<file path="src/rtl/mem_bridge_if.sv">
// CPU-side and physical-memory-side signal bundle for mem_bridge.
// The slave modport is the bridge's view; master is the environment's view.
interface mem_bridge_if;
  localparam int unsigned ADDR_W = 32;
  localparam int unsigned DATA_W = 32;
  localparam int unsigned BE_W   = 4;

  logic              mem_read;
  logic              mem_write;
  logic [ADDR_W-1:0] mem_address;
  logic [DATA_W-1:0] mem_wdata;
  logic [BE_W-1:0]   mem_byte_enable;
  logic              mem_resp;
  logic [DATA_W-1:0] mem_rdata;

  logic              pmem_req;
  logic              pmem_we;
  logic [ADDR_W-1:0] pmem_addr;
  logic [DATA_W-1:0] pmem_wdata;
  logic [BE_W-1:0]   pmem_be;
  logic              pmem_ready;
  logic [DATA_W-1:0] pmem_rdata;

  logic              timeout_err;

  modport slave (
    input  mem_read, mem_write, mem_address, mem_wdata, mem_byte_enable,
    input  pmem_ready, pmem_rdata,
    output mem_resp, mem_rdata,
    output pmem_req, pmem_we, pmem_addr, pmem_wdata, pmem_be,
    output timeout_err
  );

  modport master (
    output mem_read, mem_write, mem_address, mem_wdata, mem_byte_enable,
    output pmem_ready, pmem_rdata,
    input  mem_resp, mem_rdata,
    input  pmem_req, pmem_we, pmem_addr, pmem_wdata, pmem_be,
    input  timeout_err
  );
endinterface

</file>
<file path="src/rtl/mem_bridge.sv">
// Single-outstanding CPU-to-physical-memory bridge with a bounded wait
// for pmem_ready and a sticky timeout flag.
module mem_bridge #(
  parameter int unsigned TIMEOUT_CYCLES = 255
) (
  input  logic         clk,
  input  logic         rst_n,
  mem_bridge_if.slave  bus
);
  localparam int unsigned ADDR_W = 32;
  localparam int unsigned DATA_W = 32;
  localparam int unsigned BE_W   = 4;
  localparam int unsigned CNT_W  = 16;

  localparam logic [CNT_W-1:0]  CNT_LAST  = CNT_W'(TIMEOUT_CYCLES - 1);
  localparam logic [ADDR_W-1:0] WORD_MASK = ~ADDR_W'(3);

  typedef enum logic [1:0] {IDLE, BUSY, DONE} state_t;

  state_t            state, state_d;
  logic [CNT_W-1:0]  cnt, cnt_d;
  logic              we_q, we_d;
  logic              resp_q, resp_d;
  logic              req_q, req_d;
  logic              pwe_q, pwe_d;
  logic [ADDR_W-1:0] addr_q, addr_d;
  logic [DATA_W-1:0] wdata_q, wdata_d;
  logic [BE_W-1:0]   be_q, be_d;
  logic [DATA_W-1:0] rdata_q, rdata_d;
  logic              terr_q, terr_d;

  // State and registered outputs
  always_ff @(posedge clk or negedge rst_n) begin
    if (!rst_n) begin
      state   <= IDLE;
      cnt     <= '0;
      we_q    <= 1'b0;
      resp_q  <= 1'b0;
      req_q   <= 1'b0;
      pwe_q   <= 1'b0;
      addr_q  <= '0;
      wdata_q <= '0;
      be_q    <= '1;
      rdata_q <= '0;
      terr_q  <= 1'b0;
    end else begin
      state   <= state_d;
      cnt     <= cnt_d;
      we_q    <= we_d;
      resp_q  <= resp_d;
      req_q   <= req_d;
      pwe_q   <= pwe_d;
      addr_q  <= addr_d;
      wdata_q <= wdata_d;
      be_q    <= be_d;
      rdata_q <= rdata_d;
      terr_q  <= terr_d;
    end
  end

  // Next-state and next-output logic; outputs are derived from the next state
  // so they appear registered in the same cycle the state takes effect.
  always_comb begin
    state_d = state;
    cnt_d   = cnt;
    we_d    = we_q;
    addr_d  = addr_q;
    wdata_d = wdata_q;
    be_d    = be_q;
    rdata_d = rdata_q;
    terr_d  = terr_q;

    case (state)
      IDLE: begin
        if (bus.mem_read || bus.mem_write) begin
          state_d = BUSY;
          cnt_d   = '0;
          we_d    = bus.mem_write;
          addr_d  = bus.mem_address & WORD_MASK;
          wdata_d = bus.mem_wdata;
          be_d    = bus.mem_write ? bus.mem_byte_enable : '1;
        end
      end
      BUSY: begin
        if (bus.pmem_ready) begin
          state_d = DONE;
          if (!we_q) rdata_d = bus.pmem_rdata;
        end else begin
          cnt_d = cnt + CNT_W'(1);
          if (cnt == CNT_LAST) begin
            state_d = DONE;
            rdata_d = '0;
            terr_d  = 1'b1;
          end
        end
      end
      DONE:    state_d = IDLE;
      default: state_d = IDLE;
    endcase

    resp_d = (state_d == DONE);
    req_d  = (state_d == BUSY);
    pwe_d  = (state_d == BUSY) && we_d;
  end

  assign bus.mem_resp    = resp_q;
  assign bus.mem_rdata   = rdata_q;
  assign bus.pmem_req    = req_q;
  assign bus.pmem_we     = pwe_q;
  assign bus.pmem_addr   = addr_q;
  assign bus.pmem_wdata  = wdata_q;
  assign bus.pmem_be     = be_q;
  assign bus.timeout_err = terr_q;
endmodule

</file>
<file path="src/flat_wrapper.sv">
// flat-port wrapper written by rule: the top's interface ports become plain ports
module mem_bridge_flat 
#(
  parameter int unsigned TIMEOUT_CYCLES = 255
)
  (clk, rst_n, bus_mem_read, bus_mem_write, bus_mem_address, bus_mem_wdata, bus_mem_byte_enable, bus_pmem_ready, bus_pmem_rdata, bus_mem_resp, bus_mem_rdata, bus_pmem_req, bus_pmem_we, bus_pmem_addr, bus_pmem_wdata, bus_pmem_be, bus_timeout_err);
  mem_bridge_if bus_i ();
  input  logic clk;
  input  logic rst_n;
  input wire logic [$bits(bus_i.mem_read)-1:0] bus_mem_read;
  input wire logic [$bits(bus_i.mem_write)-1:0] bus_mem_write;
  input wire logic [$bits(bus_i.mem_address)-1:0] bus_mem_address;
  input wire logic [$bits(bus_i.mem_wdata)-1:0] bus_mem_wdata;
  input wire logic [$bits(bus_i.mem_byte_enable)-1:0] bus_mem_byte_enable;
  input wire logic [$bits(bus_i.pmem_ready)-1:0] bus_pmem_ready;
  input wire logic [$bits(bus_i.pmem_rdata)-1:0] bus_pmem_rdata;
  output wire logic [$bits(bus_i.mem_resp)-1:0] bus_mem_resp;
  output wire logic [$bits(bus_i.mem_rdata)-1:0] bus_mem_rdata;
  output wire logic [$bits(bus_i.pmem_req)-1:0] bus_pmem_req;
  output wire logic [$bits(bus_i.pmem_we)-1:0] bus_pmem_we;
  output wire logic [$bits(bus_i.pmem_addr)-1:0] bus_pmem_addr;
  output wire logic [$bits(bus_i.pmem_wdata)-1:0] bus_pmem_wdata;
  output wire logic [$bits(bus_i.pmem_be)-1:0] bus_pmem_be;
  output wire logic [$bits(bus_i.timeout_err)-1:0] bus_timeout_err;
  assign bus_i.mem_read = bus_mem_read;
  assign bus_i.mem_write = bus_mem_write;
  assign bus_i.mem_address = bus_mem_address;
  assign bus_i.mem_wdata = bus_mem_wdata;
  assign bus_i.mem_byte_enable = bus_mem_byte_enable;
  assign bus_i.pmem_ready = bus_pmem_ready;
  assign bus_i.pmem_rdata = bus_pmem_rdata;
  assign bus_mem_resp = bus_i.mem_resp;
  assign bus_mem_rdata = bus_i.mem_rdata;
  assign bus_pmem_req = bus_i.pmem_req;
  assign bus_pmem_we = bus_i.pmem_we;
  assign bus_pmem_addr = bus_i.pmem_addr;
  assign bus_pmem_wdata = bus_i.pmem_wdata;
  assign bus_pmem_be = bus_i.pmem_be;
  assign bus_timeout_err = bus_i.timeout_err;
  mem_bridge #(.TIMEOUT_CYCLES(TIMEOUT_CYCLES)) u_core (.clk(clk), .rst_n(rst_n), .bus(bus_i));
endmodule
</file>
<file path="config.mk">
export PLATFORM = asap7
export DESIGN_NAME = mem_bridge_flat
export DESIGN_NICKNAME = d
export VERILOG_FILES = /design/src/rtl/mem_bridge_if.sv /design/src/rtl/mem_bridge.sv /design/src/flat_wrapper.sv
export SDC_FILE = /design/constraint.sdc
export NUM_CORES = 1
export LEC_CHECK = 0
export ABC_AREA = 1
export BUFFER_PORTS_ARGS = -buffer_cell BUFx2_ASAP7_75t_R
export CORE_ASPECT_RATIO = 1.4
export CORE_MARGIN = 1
export CORE_UTILIZATION = 35
export CORNER = BC
export DETAILED_ROUTE_END_ITERATION = 8
export PLACE_DENSITY = 0.61
export RECOVER_POWER = 25
export SYNTH_ARGS = -nofsm -noshare
export SYNTH_HDL_FRONTEND = slang
export SYNTH_SLANG_ARGS = --single-unit
</file>
<file path="constraint.sdc">
# times in ps, capacitances in fF
create_clock -name clk -period 190 [get_ports clk]
set_input_delay 0 -clock clk [delete_from_list [all_inputs] [get_ports clk]]
set_output_delay 0 -clock clk [all_outputs]
set_load 10 [all_outputs]
</file>
==> impl_metrics.tcl, run 1 <==
set metrics [dict create \
    status "complete, no violations" \
    synth-seq-area-share_pct 53.5 \
    cts-root-buf "BUFx4" \
    area.growth.synth_to_final_pct 75.9 \
    wl_um 2480 \
    post_layout_nonfiller_instances 1552 \
    arrival_ps 234 \
    numCtsBuffers 17 \
    drt_iter0_drc 96 \
    dr_wl_m3_um 1390 \
    wire_per_inst_um 1.60 \
    grt.total_usage_pct 8.17 \
    swShare_pct 47.8 \
    cp-start-kind "flip-flop" \
    drv_cap 0 \
    synth_most_common_cell "INVx1" \
    antenna_cells 0 \
    whs_ps 0.955 \
    ys_types 29 \
    die_h_um 20.4 \
    die_w_um 15.1 \
    yosys_most_used_dff "DFFASRHQNx1" \
    synth_top_cell_by_area "DFFASRHQNx1" \
    hold_violations 0 \
    setup_viol 0 \
    grt_max_degree 47 \
    finalMaxSlewViolations 0 \
    start_util_pct 35.7 \
    first_global_vias 6876 \
    via_per_inst 5.43 \
    synth_top_area_share_pct 53.5 \
    max-vdd-ir-drop_v 0.0129 \
    wl_m2_um 739 \
    holdCritStartpoint "bus_mem_write" \
    cp-end-kind "flip-flop" \
    ys_seq_elements 119 \
    cts.clk_slew.worst_paths_ps 10 \
    p_per_area_nw_per_um2 45000 \
    synthCells 597 \
    async_reset_ff_share_pct 100 \
    p_switching_mw 3.19 \
    dp_hpwl_um 1440 \
    finalNetCount 1510 \
    synthTopCellsByCount "INVx1, DFFASRHQNx1, NOR2x1" \
    dieArea_um2 308 \
    htree_num_levels 4 \
    yosys_warnings 1 \
    postRouteAntennaNets 0 \
    gp_congestion 0.558 \
    finalCriticalPeriod_ps 189 \
    nFillCells 1090 \
    cts_tree "done" \
    r2r-start "u_core.bus.mem_resp$_DFF_PN0_" \
    core-area_um2 236 \
    grt_overflow_total 0 \
    crit_required_ps 236 \
    drive_above_1_share_pct 54.9 \
    final.setup.tns_ps 0 \
    comb_power_share_pct 55.4 \
    reg2regPathDepth 5 \
    hold_path_class "input pin to flip-flop" \
    fmax_mhz 5300 \
    cts.path.max_buffers 2 \
    m4WireLength_um 178 \
    path_class "flip-flop to flip-flop" \
    maxSlewHeadroom_pct 64.4 \
    hold_end "u_core.cnt[9]$_DFFE_PN0P_" \
    fp-row-count 67 \
    tightest_slew_ps 114 \
    dp.cells 1047 \
    leakage_nw 72.2 \
    skew_ps 4.32 \
    multi_input_area_um2 29.5 \
    seq_power_share_pct 26.8 \
    internal_power_mw 3.48 \
    post-route-drc-count 0 \
    firstDrtPassIters 4 \
    synth_area_leaders "DFFASRHQNx1, NOR2x1, INVx1" \
    grt_pass1_wl_um 3220 \
    via_count 8423 \
    fin_crit_sh_pct 99.3 \
    syn_area_per_cell_um2 0.141 \
    synth_area_um2 84.3 \
    portBuffers 204 \
    worstHoldPathCells 6 \
    seq_area_um2 45.1 \
    insertion_delay_ps 61 \
    crit_fanout 46 \
    clockPowerShare_pct 17.8 \
    boundaryPins 209 \
    cts_sinks 119 \
    regToRegSetupSlack_ps 1 \
    r2r_end "u_core.bus.pmem_addr[18]$_DFFE_PN0P_" \
]
==> worst max path at each step <==
stage          slack (ps)                          start  cells past startpoint                                   end
2_1_floorplan         0.7  u_core.bus.mem_resp$_DFF_PN0_                      8            u_core.cnt[14]$_DFFE_PN0P_
3_3_place_gp            8  u_core.bus.pmem_req$_DFF_PN0_                      5   u_core.bus.pmem_addr[7]$_DFFE_PN0P_
3_5_place_dp            6  u_core.bus.pmem_req$_DFF_PN0_                      5  u_core.bus.pmem_wdata[0]$_DFFE_PN0P_
4_1_cts                 6  u_core.bus.pmem_req$_DFF_PN0_                      5  u_core.bus.pmem_wdata[1]$_DFFE_PN0P_
5_1_grt                -3  u_core.bus.mem_resp$_DFF_PN0_                      5  u_core.bus.pmem_addr[18]$_DFFE_PN0P_
6_report                1  u_core.bus.mem_resp$_DFF_PN0_                      5  u_core.bus.pmem_addr[18]$_DFFE_PN0P_
==> metal layers <==
metal / GRT usage, % / vias to the layer above / part of all wire [%]
M7: 0 / - / 0
M6: 0 / 0 / 0
M5: 4.00 / 0 / 7.1
M4: 2.29 / 166 / 7.2
M3: 17.9 / 472 / 56
M2: 15.6 / 4467 / 30
M1: - / 3318 / -
==> sequential cells by signal (all words and copies together), names as in the netlist <==
| name | count |
|---|---|
| u_core.bus.pmem_we | 1 |
| u_core.bus.mem_rdata | 32 |
| u_core.bus.mem_resp | 1 |
| u_core.bus.pmem_wdata | 32 |
| u_core.bus.pmem_req | 1 |
| u_core.bus.pmem_addr | 30 |
| u_core.bus.pmem_be | 4 |
| u_core.bus.timeout_err | 1 |
| u_core.cnt | 16 |
| u_core.we_q | 1 |
==> cell families after synthesis <==
logic type	synth area share, %
compound gates	15.0
other cells	0.104
buf+inv	11.4
simple gates	20.0
flops	53.5
==> critical path, stage by stage, from the launching register on <==
cell	delay [ps]
DFFASRHQNx1	57
NAND2x2	22
NOR2x2	20
BUFx10	30
NOR2x1	15
AO21x1	16
==> cell usage in the layout (no fill, tap or decap), types with 2 or more instances in the layout <==
master       count
NAND2x1         12
NOR2x1          79
BUFx12           5
INVx2            3
AOI211x1         2
BUFx8            4
TIELOx1          2
AND2x2          13
BUFx2          681
OA21x2           3
NOR3x1           2
OR4x1           32
NAND3x1          2
AOI21x1          7
NOR2x2          10
BUFx3           11
INVx3            4
BUFx10          17
AO21x1          69
AND2x4           2
INVx1          150
OAI21x1         37
BUFx6f           9
DFFASRHQNx1    119
OA22x2           4
TIEHIx1        119
NAND2x2          8
AND3x1           6
==> what timing repair did <==
action | 4_1_cts | 5_1_grt
setup endpoints to repair | 0 | 30
resized for setup | 0 | 1
setup buffers | 0 | 1
hold buffers | 219 | 253
endpoints found under the hold margin | 232 | 93
==> final cells by class <==
cell class / instances / share of cell area [%]
clock buffers: 29 / 3.68
clock inverters: 3 / 0.167
inverters: 155 / 4.64
multi-input cells: 292 / 19.9
flip-flops and latches: 119 / 30.4
well taps: 134 / 2.63
tie cells: 121 / 3.57
repair buffers: 699 / 35.0
==> power by group through the flow <==
| stage | Clock (mW) | Combinational [mW] | Sequential, mW |
|---|---|---|---|
| floorplan | 0 | 2.71 | 1.77 |
| global placement | 0 | 3.36 | 1.80 |
| detailed placement | 0 | 3.37 | 1.80 |
| CTS | 1.20 | 3.51 | 1.79 |
| global route | 1.23 | 3.80 | 1.81 |
| finish | 1.19 | 3.69 | 1.79 |
==> through the flow <==
stage          utilization, %  worst slack (ps)  instance area [µm²]  total power, mW
2_1_floorplan               -             0.667                 89.5             4.48
3_3_place_gp             45.7              7.54                  108             5.16
3_5_place_dp             45.7              5.77                  108             5.18
4_1_cts                  54.9              5.62                  130             6.50
5_1_grt                  62.7             -3.31                  148             6.85
6_report                 62.7              1.40                  148             6.67
(Power assumes the default switching activity.)
==> run 2, diff against run 1 <==
--- a/config.mk
+++ b/config.mk
@@ -9,10 +9,10 @@
 export BUFFER_PORTS_ARGS = -buffer_cell BUFx2_ASAP7_75t_R
 export CORE_ASPECT_RATIO = 1.4
 export CORE_MARGIN = 1
-export CORE_UTILIZATION = 35
+export CORE_UTILIZATION = 52
 export CORNER = BC
 export DETAILED_ROUTE_END_ITERATION = 8
-export PLACE_DENSITY = 0.61
+export PLACE_DENSITY = 0.83
 export RECOVER_POWER = 25
 export SYNTH_ARGS = -nofsm -noshare
 export SYNTH_HDL_FRONTEND = slang
==> run 2 against run 1 <==
Net effect:
- the flow now finishes with violations (negative hold slack, negative setup slack)
- setup slack got worse by 15 ps
- critical endpoint is now u_core.bus.pmem_addr[26]$_DFFE_PN0P_
- global-route usage grew 5.7 points
- fmax down 7.5%
- clock skew rose by 1.7 ps
- largest cell class unchanged
- sequential share of layout area about the same
- non-clock buffer count grew 11
- worst hold slack lost 4.8 ps
- die area shrank 29%
- clock power down 8%
- total power up 2.8%
- register-to-register slack got worse by 15 ps
- largest power group unchanged
==> impl_metrics.tcl, run 2 (same netlist as run 1, synthesis figures left out) <==
set metrics [dict create \
    status "finished, violations left" \
    violations "negative hold slack, negative setup slack" \
    nFillCells 336 \
    antenna_cells 0 \
    swShare_pct 51.7 \
    drive_above_1_share_pct 55.4 \
    finalCriticalPeriod_ps 204 \
    r2r_end "u_core.bus.pmem_addr[26]$_DFFE_PN0P_" \
    via_per_inst 6.69 \
    gp_congestion 0.543 \
    firstDrtPassIters 4 \
    finalMaxSlewViolations 0 \
    worst_slack_ps -13.8 \
    worstPathCellList "NAND2x2, NOR2x2, BUFx24, NOR2x1, AO21x1" \
    die_h_um 17.1 \
    seq_power_share_pct 27.1 \
    cpPeakStageDelay_ps 54 \
    skew_ps 6.00 \
    setup_viol 63 \
    wl_um 3990 \
    internal_power_mw 3.31 \
    leakage_nw 72.5 \
    postPlaceCellArea_um2 108 \
    dp_hpwl_um 1370 \
    drv_cap 0 \
    drt_iter0_drc 285 \
    maxSlewHeadroom_pct 36.4 \
    cts.path.max_buffers 2 \
    tightest_slew_ps 203 \
    r2r-start "u_core.bus.pmem_req$_DFF_PN0_" \
    worstHoldPathCells 7 \
    hold_end "u_core.bus.mem_rdata[7]$_DFFE_PN0P_" \
    arrival_ps 255 \
    postRouteAntennaNets 0 \
    fmax_mhz 4910 \
    cts_sinks 119 \
    grt_setup_unrepaired "true" \
    reg2regPathDepth 5 \
    cp-start-kind "flip-flop" \
    wire_per_inst_um 2.59 \
    cts_tree "done" \
    max-vdd-ir-drop_v 0.0272 \
    post-route-drc-count 0 \
    holdCritStartpoint "bus_pmem_rdata[7]" \
    hold_violations 4 \
    numCtsBuffers 17 \
    path_class "flip-flop to flip-flop" \
    finalNetCount 1521 \
    insertion_delay_ps 65 \
    slowest_stage "DFFASRHQNx1" \
    layout_common_cells "BUFx2, INVx1, DFFASRHQNx1, TIEHIx1, NOR2x1" \
    dp_slack_ps 8.60 \
    first_global_vias 7620 \
    die_w_um 12.8 \
    dp.cells 1025 \
    boundaryPins 209 \
    hold_path_class "input pin to flip-flop" \
    comb_power_share_pct 57.0 \
    cts.clk_slew.worst_paths_ps 12 \
    post_layout_nonfiller_instances 1539 \
    crit_required_ps 241 \
    p_switching_mw 3.55 \
    grt_overflow_total 0 \
    portBuffers 204 \
    crit_fanout 58 \
    start_util_pct 53.1 \
    area.growth.synth_to_final_pct 75.7 \
    cp-end-kind "flip-flop" \
    grt_pass1_wl_um 3790 \
    core-area_um2 159 \
    grt_max_degree 60 \
    final_common_cell "BUFx2" \
    via_count 10293 \
    grt.total_usage_pct 13.9 \
    cts-root-buf "BUFx4" \
    clockPowerShare_pct 15.9 \
    fin_crit_sh_pct 107 \
    regToRegSetupSlack_ps -14 \
    p_per_area_nw_per_um2 46300 \
    dieArea_um2 218 \
    htree_num_levels 4 \
    whs_ps -3.84 \
    fp-row-count 55 \
    fin_area_um2 148 \
]
==> run 2: repair_timing <==
item                                    CTS  global route
resized for setup                         0             3
setup buffers                             0             9
endpoints found under the setup margin    0            71
endpoints found under the hold margin   195            90
hold buffers                            215           257
==> run 2: stage by stage <==
step	utilization, %	setup TNS, ps	hold slack (ps)	total power, mW
after floorplan	-	0	-25.8	4.48
after global placement	68.0	0	14.7	5.14
after detailed placement	68.0	0	14.7	5.17
after CTS	81.1	0	-41.0	6.32
after global routing	93.3	-344	-4.22	6.94
final	93.3	-373	-3.84	6.86
==> run 2: final cells by class <==
| type | instances | area [µm²] | share of cell area (%) |
|---|---|---|---|
| repair buffers | 710 | 52.9 | 35.7 |
| clock buffers | 19 | 3.78 | 2.55 |
| tie cells | 121 | 5.29 | 3.57 |
| flip-flops and latches | 119 | 45.1 | 30.5 |
| inverters | 155 | 6.88 | 4.65 |
| clock inverters | 13 | 1.37 | 0.925 |
| well taps | 110 | 3.21 | 2.17 |
| multi-input cells | 292 | 29.6 | 20.0 |
==> run 2: per-layer routing <==
| metal | vias up | track usage (%) | share of wire (%) | wire length (µm) |
|---|---|---|---|---|
| M1 | 3340 | - | - | - |
| M2 | 5139 | 24.7 | 22 | 889 |
| M3 | 1483 | 32.9 | 52 | 2070 |
| M4 | 331 | 3.73 | 15 | 612 |
| M5 | 0 | 5.86 | 10 | 418 |
| M6 | 0 | 0 | 0 | 0 |
| M7 | - | 0 | 0 | 0 |
==> run 2: power groups by stage <==
| stage | logic (mW) | clock network (mW) | registers [mW] |
|---|---|---|---|
| after floorplan | 2.71 | 0 | 1.77 |
| after global placement | 3.34 | 0 | 1.80 |
| after CTS | 3.48 | 1.04 | 1.79 |
| final | 3.91 | 1.09 | 1.86 |
| after detailed placement | 3.37 | 0 | 1.80 |
| after global routing | 3.97 | 1.11 | 1.86 |
==> run 2: how the worst max path moves through the flow <==
stage                                        startpoint                                   end  slack [ps]  depth (start not counted)
final                     u_core.bus.pmem_req$_DFF_PN0_  u_core.bus.pmem_addr[26]$_DFFE_PN0P_         -14                          5
after global placement    u_core.bus.pmem_req$_DFF_PN0_  u_core.bus.pmem_addr[13]$_DFFE_PN0P_          11                          5
after floorplan           u_core.bus.mem_resp$_DFF_PN0_            u_core.cnt[14]$_DFFE_PN0P_         0.7                          8
after detailed placement  u_core.bus.pmem_req$_DFF_PN0_  u_core.bus.pmem_addr[10]$_DFFE_PN0P_           9                          5
after global routing      u_core.bus.pmem_req$_DFF_PN0_  u_core.bus.pmem_addr[26]$_DFFE_PN0P_         -13                          5
after CTS                 u_core.bus.pmem_req$_DFF_PN0_  u_core.bus.pmem_wdata[3]$_DFFE_PN0P_           6                          5
==> run 2: critical path: cells and delay by family (launching register included) <==
family	cells	cell delay [ps]
AND/OR/NAND/NOR	3	61
AO/OA/AOI/OAI	1	18
buffers and inverters	1	30
flip-flops	1	54
==> run 3, diff against run 2 <==
==> constraint.sdc (replaced) <==
# times in ps, capacitances in fF
create_clock -name clk -period 240 [get_ports clk]
set_input_delay 0 -clock clk [delete_from_list [all_inputs] [get_ports clk]]
set_output_delay 0 -clock clk [all_outputs]
set_load 10 [all_outputs]
==> run 3 against run 2 <==
Net effect:
- the run ends with negative hold slack unresolved
- utilization shrank 1.8 points
- clock skew fell by 0.12 ps
- fmax is 13% lower
- largest power group unchanged
==> impl_metrics.tcl, run 3 (same netlist as run 1, synthesis figures left out) <==
set metrics [dict create \
    violations "negative hold slack" \
    internal_power_mw 2.73 \
    numCtsBuffers 17 \
    leakage_nw 69.9 \
    drv_cap 0 \
    portBuffers 204 \
    maxSlewHeadroom_pct 61.7 \
    cts-root-buf "BUFx4" \
    status "finished, violations left" \
    tightest_slew_ps 122 \
    crit_required_ps 287 \
    wire_per_inst_um 2.42 \
    power_mw 5.55 \
    p_switching_mw 2.82 \
    swShare_pct 50.8 \
    path_class "flip-flop to flip-flop" \
    drive_above_1_share_pct 54.4 \
    clockPowerShare_pct 15.5 \
    final.setup.tns_ps 0 \
    firstDrtPassIters 4 \
    postRouteAntennaNets 0 \
    worst_slack_ps 5.20 \
    via_per_inst 6.48 \
    cts_sinks 119 \
    seq_power_share_pct 26.5 \
    die_w_um 12.8 \
    hold_path_class "input pin to flip-flop" \
    hold_violations 9 \
    boundaryPins 209 \
    core-area_um2 159 \
    dp.cells 1016 \
    grt_overflow_total 0 \
    nFillCells 326 \
    fp-row-count 55 \
    wl_um 3650 \
    fmax_mhz 4260 \
    grt.total_usage_pct 12.9 \
    antenna_cells 0 \
    cts_tree "done" \
    first_global_vias 7359 \
    via_count 9792 \
    grt_pass1_wl_um 3570 \
    setup_viol 0 \
    multi_input_area_um2 29.5 \
    cts.path.max_buffers 2 \
    cp-start-kind "flip-flop" \
    finalNetCount 1492 \
    grt_setup_unrepaired "false" \
    finalMaxSlewViolations 0 \
    insertion_delay_ps 64 \
    area.growth.synth_to_final_pct 72.2 \
    whs_ps -8.99 \
    dp_slack_ps 40.5 \
    layout_common_cells "BUFx2, INVx1, DFFASRHQNx1, TIEHIx1, NOR2x1" \
    gp_congestion 0.564 \
    die_h_um 17.1 \
    cts.clk_slew.worst_paths_ps 12 \
    skew_ps 5.89 \
    seq_area_um2 45.1 \
    cp-end-kind "flip-flop" \
    post-route-drc-count 0 \
    comb_power_share_pct 58.0 \
    final_common_cell "BUFx2" \
    post_layout_nonfiller_instances 1510 \
    drt_iter0_drc 233 \
    p_per_area_nw_per_um2 38200 \
    arrival_ps 281 \
    cts_setup_buffers 0 \
    grt_max_degree 44 \
    dp_hpwl_um 1390 \
    fin_crit_sh_pct 97.8 \
    finalCriticalPeriod_ps 235 \
    start_util_pct 53.1 \
    htree_num_levels 4 \
    max-vdd-ir-drop_v 0.0195 \
    crit_fanout 43 \
    dieArea_um2 218 \
]
[run 3: stage by stage]
step | area, µm² | utilization [%]
4_1_cts | 127 | 80.0
6_report | 145 | 91.5
3_5_place_dp | 107 | 67.2
3_3_place_gp | 107 | 67.2
2_1_floorplan | 89.5 | -
5_1_grt | 145 | 91.5
[run 3: area by class of cell]
cell class | count | share of cell area, %
multi-input cells | 292 | 20.3
well taps | 110 | 2.21
inverters | 155 | 4.73
flip-flops and latches | 119 | 31.1
repair buffers | 681 | 34.5
clock buffers | 19 | 2.60
tie cells | 121 | 3.64
clock inverters | 13 | 0.934
[run 3: power groups by stage]
| stage | registers, mW | clock network, mW | logic [mW] |
|---|---|---|---|
| 2_1_floorplan | 1.40 | 0 | 2.14 |
| 3_3_place_gp | 1.43 | 0 | 2.60 |
| 3_5_place_dp | 1.43 | 0 | 2.62 |
| 4_1_cts | 1.42 | 0.828 | 2.93 |
| 5_1_grt | 1.48 | 0.876 | 3.27 |
| 6_report | 1.47 | 0.859 | 3.22 |
[run 3: critical path, cell delays in order, from the launching register on]
cell and delay [ps]:
DFFASRHQNx1 62, NAND2x2 22, NOR2x2 29, BUFx6f 36, NOR2x1 16, AO21x1 15
BUFx2 15
[run 3: repair_timing]
action                    in CTS  in global routing
hold endpoints to repair     140                136
hold buffers                 210                252
resized for setup              0                  0
[run 3: path summary, 6_finish.rpt]
kind,to,cells past startpoint,from,slack (ps)
setup / recovery,u_core.bus.pmem_addr[13]$_DFFE_PN0P_,6,u_core.bus.pmem_req$_DFF_PN0_,5
max in group asynchronous,u_core.bus.pmem_be[2]$_DFFE_PN1P_,5,rst_n,178
hold reg to reg,u_core.bus.mem_rdata[0]$_DFFE_PN0P_,1,u_core.bus.mem_rdata[0]$_DFFE_PN0P_,39
setup reg to reg,u_core.bus.pmem_addr[13]$_DFFE_PN0P_,6,u_core.bus.pmem_req$_DFF_PN0_,5
hold / removal,u_core.bus.pmem_wdata[11]$_DFFE_PN0P_,5,bus_mem_wdata[11],-9
min in group asynchronous,u_core.bus.mem_rdata[16]$_DFFE_PN0P_,5,rst_n,-4
[run 3: layer usage]
layer,global-route usage (%),wire length [µm],up-vias
M3,29.5,1970,1310
M1,-,-,3282
M7,0,0,-
M5,6.48,359,0
M6,0,0,0
M2,23.2,819,4901
M4,3.78,507,299
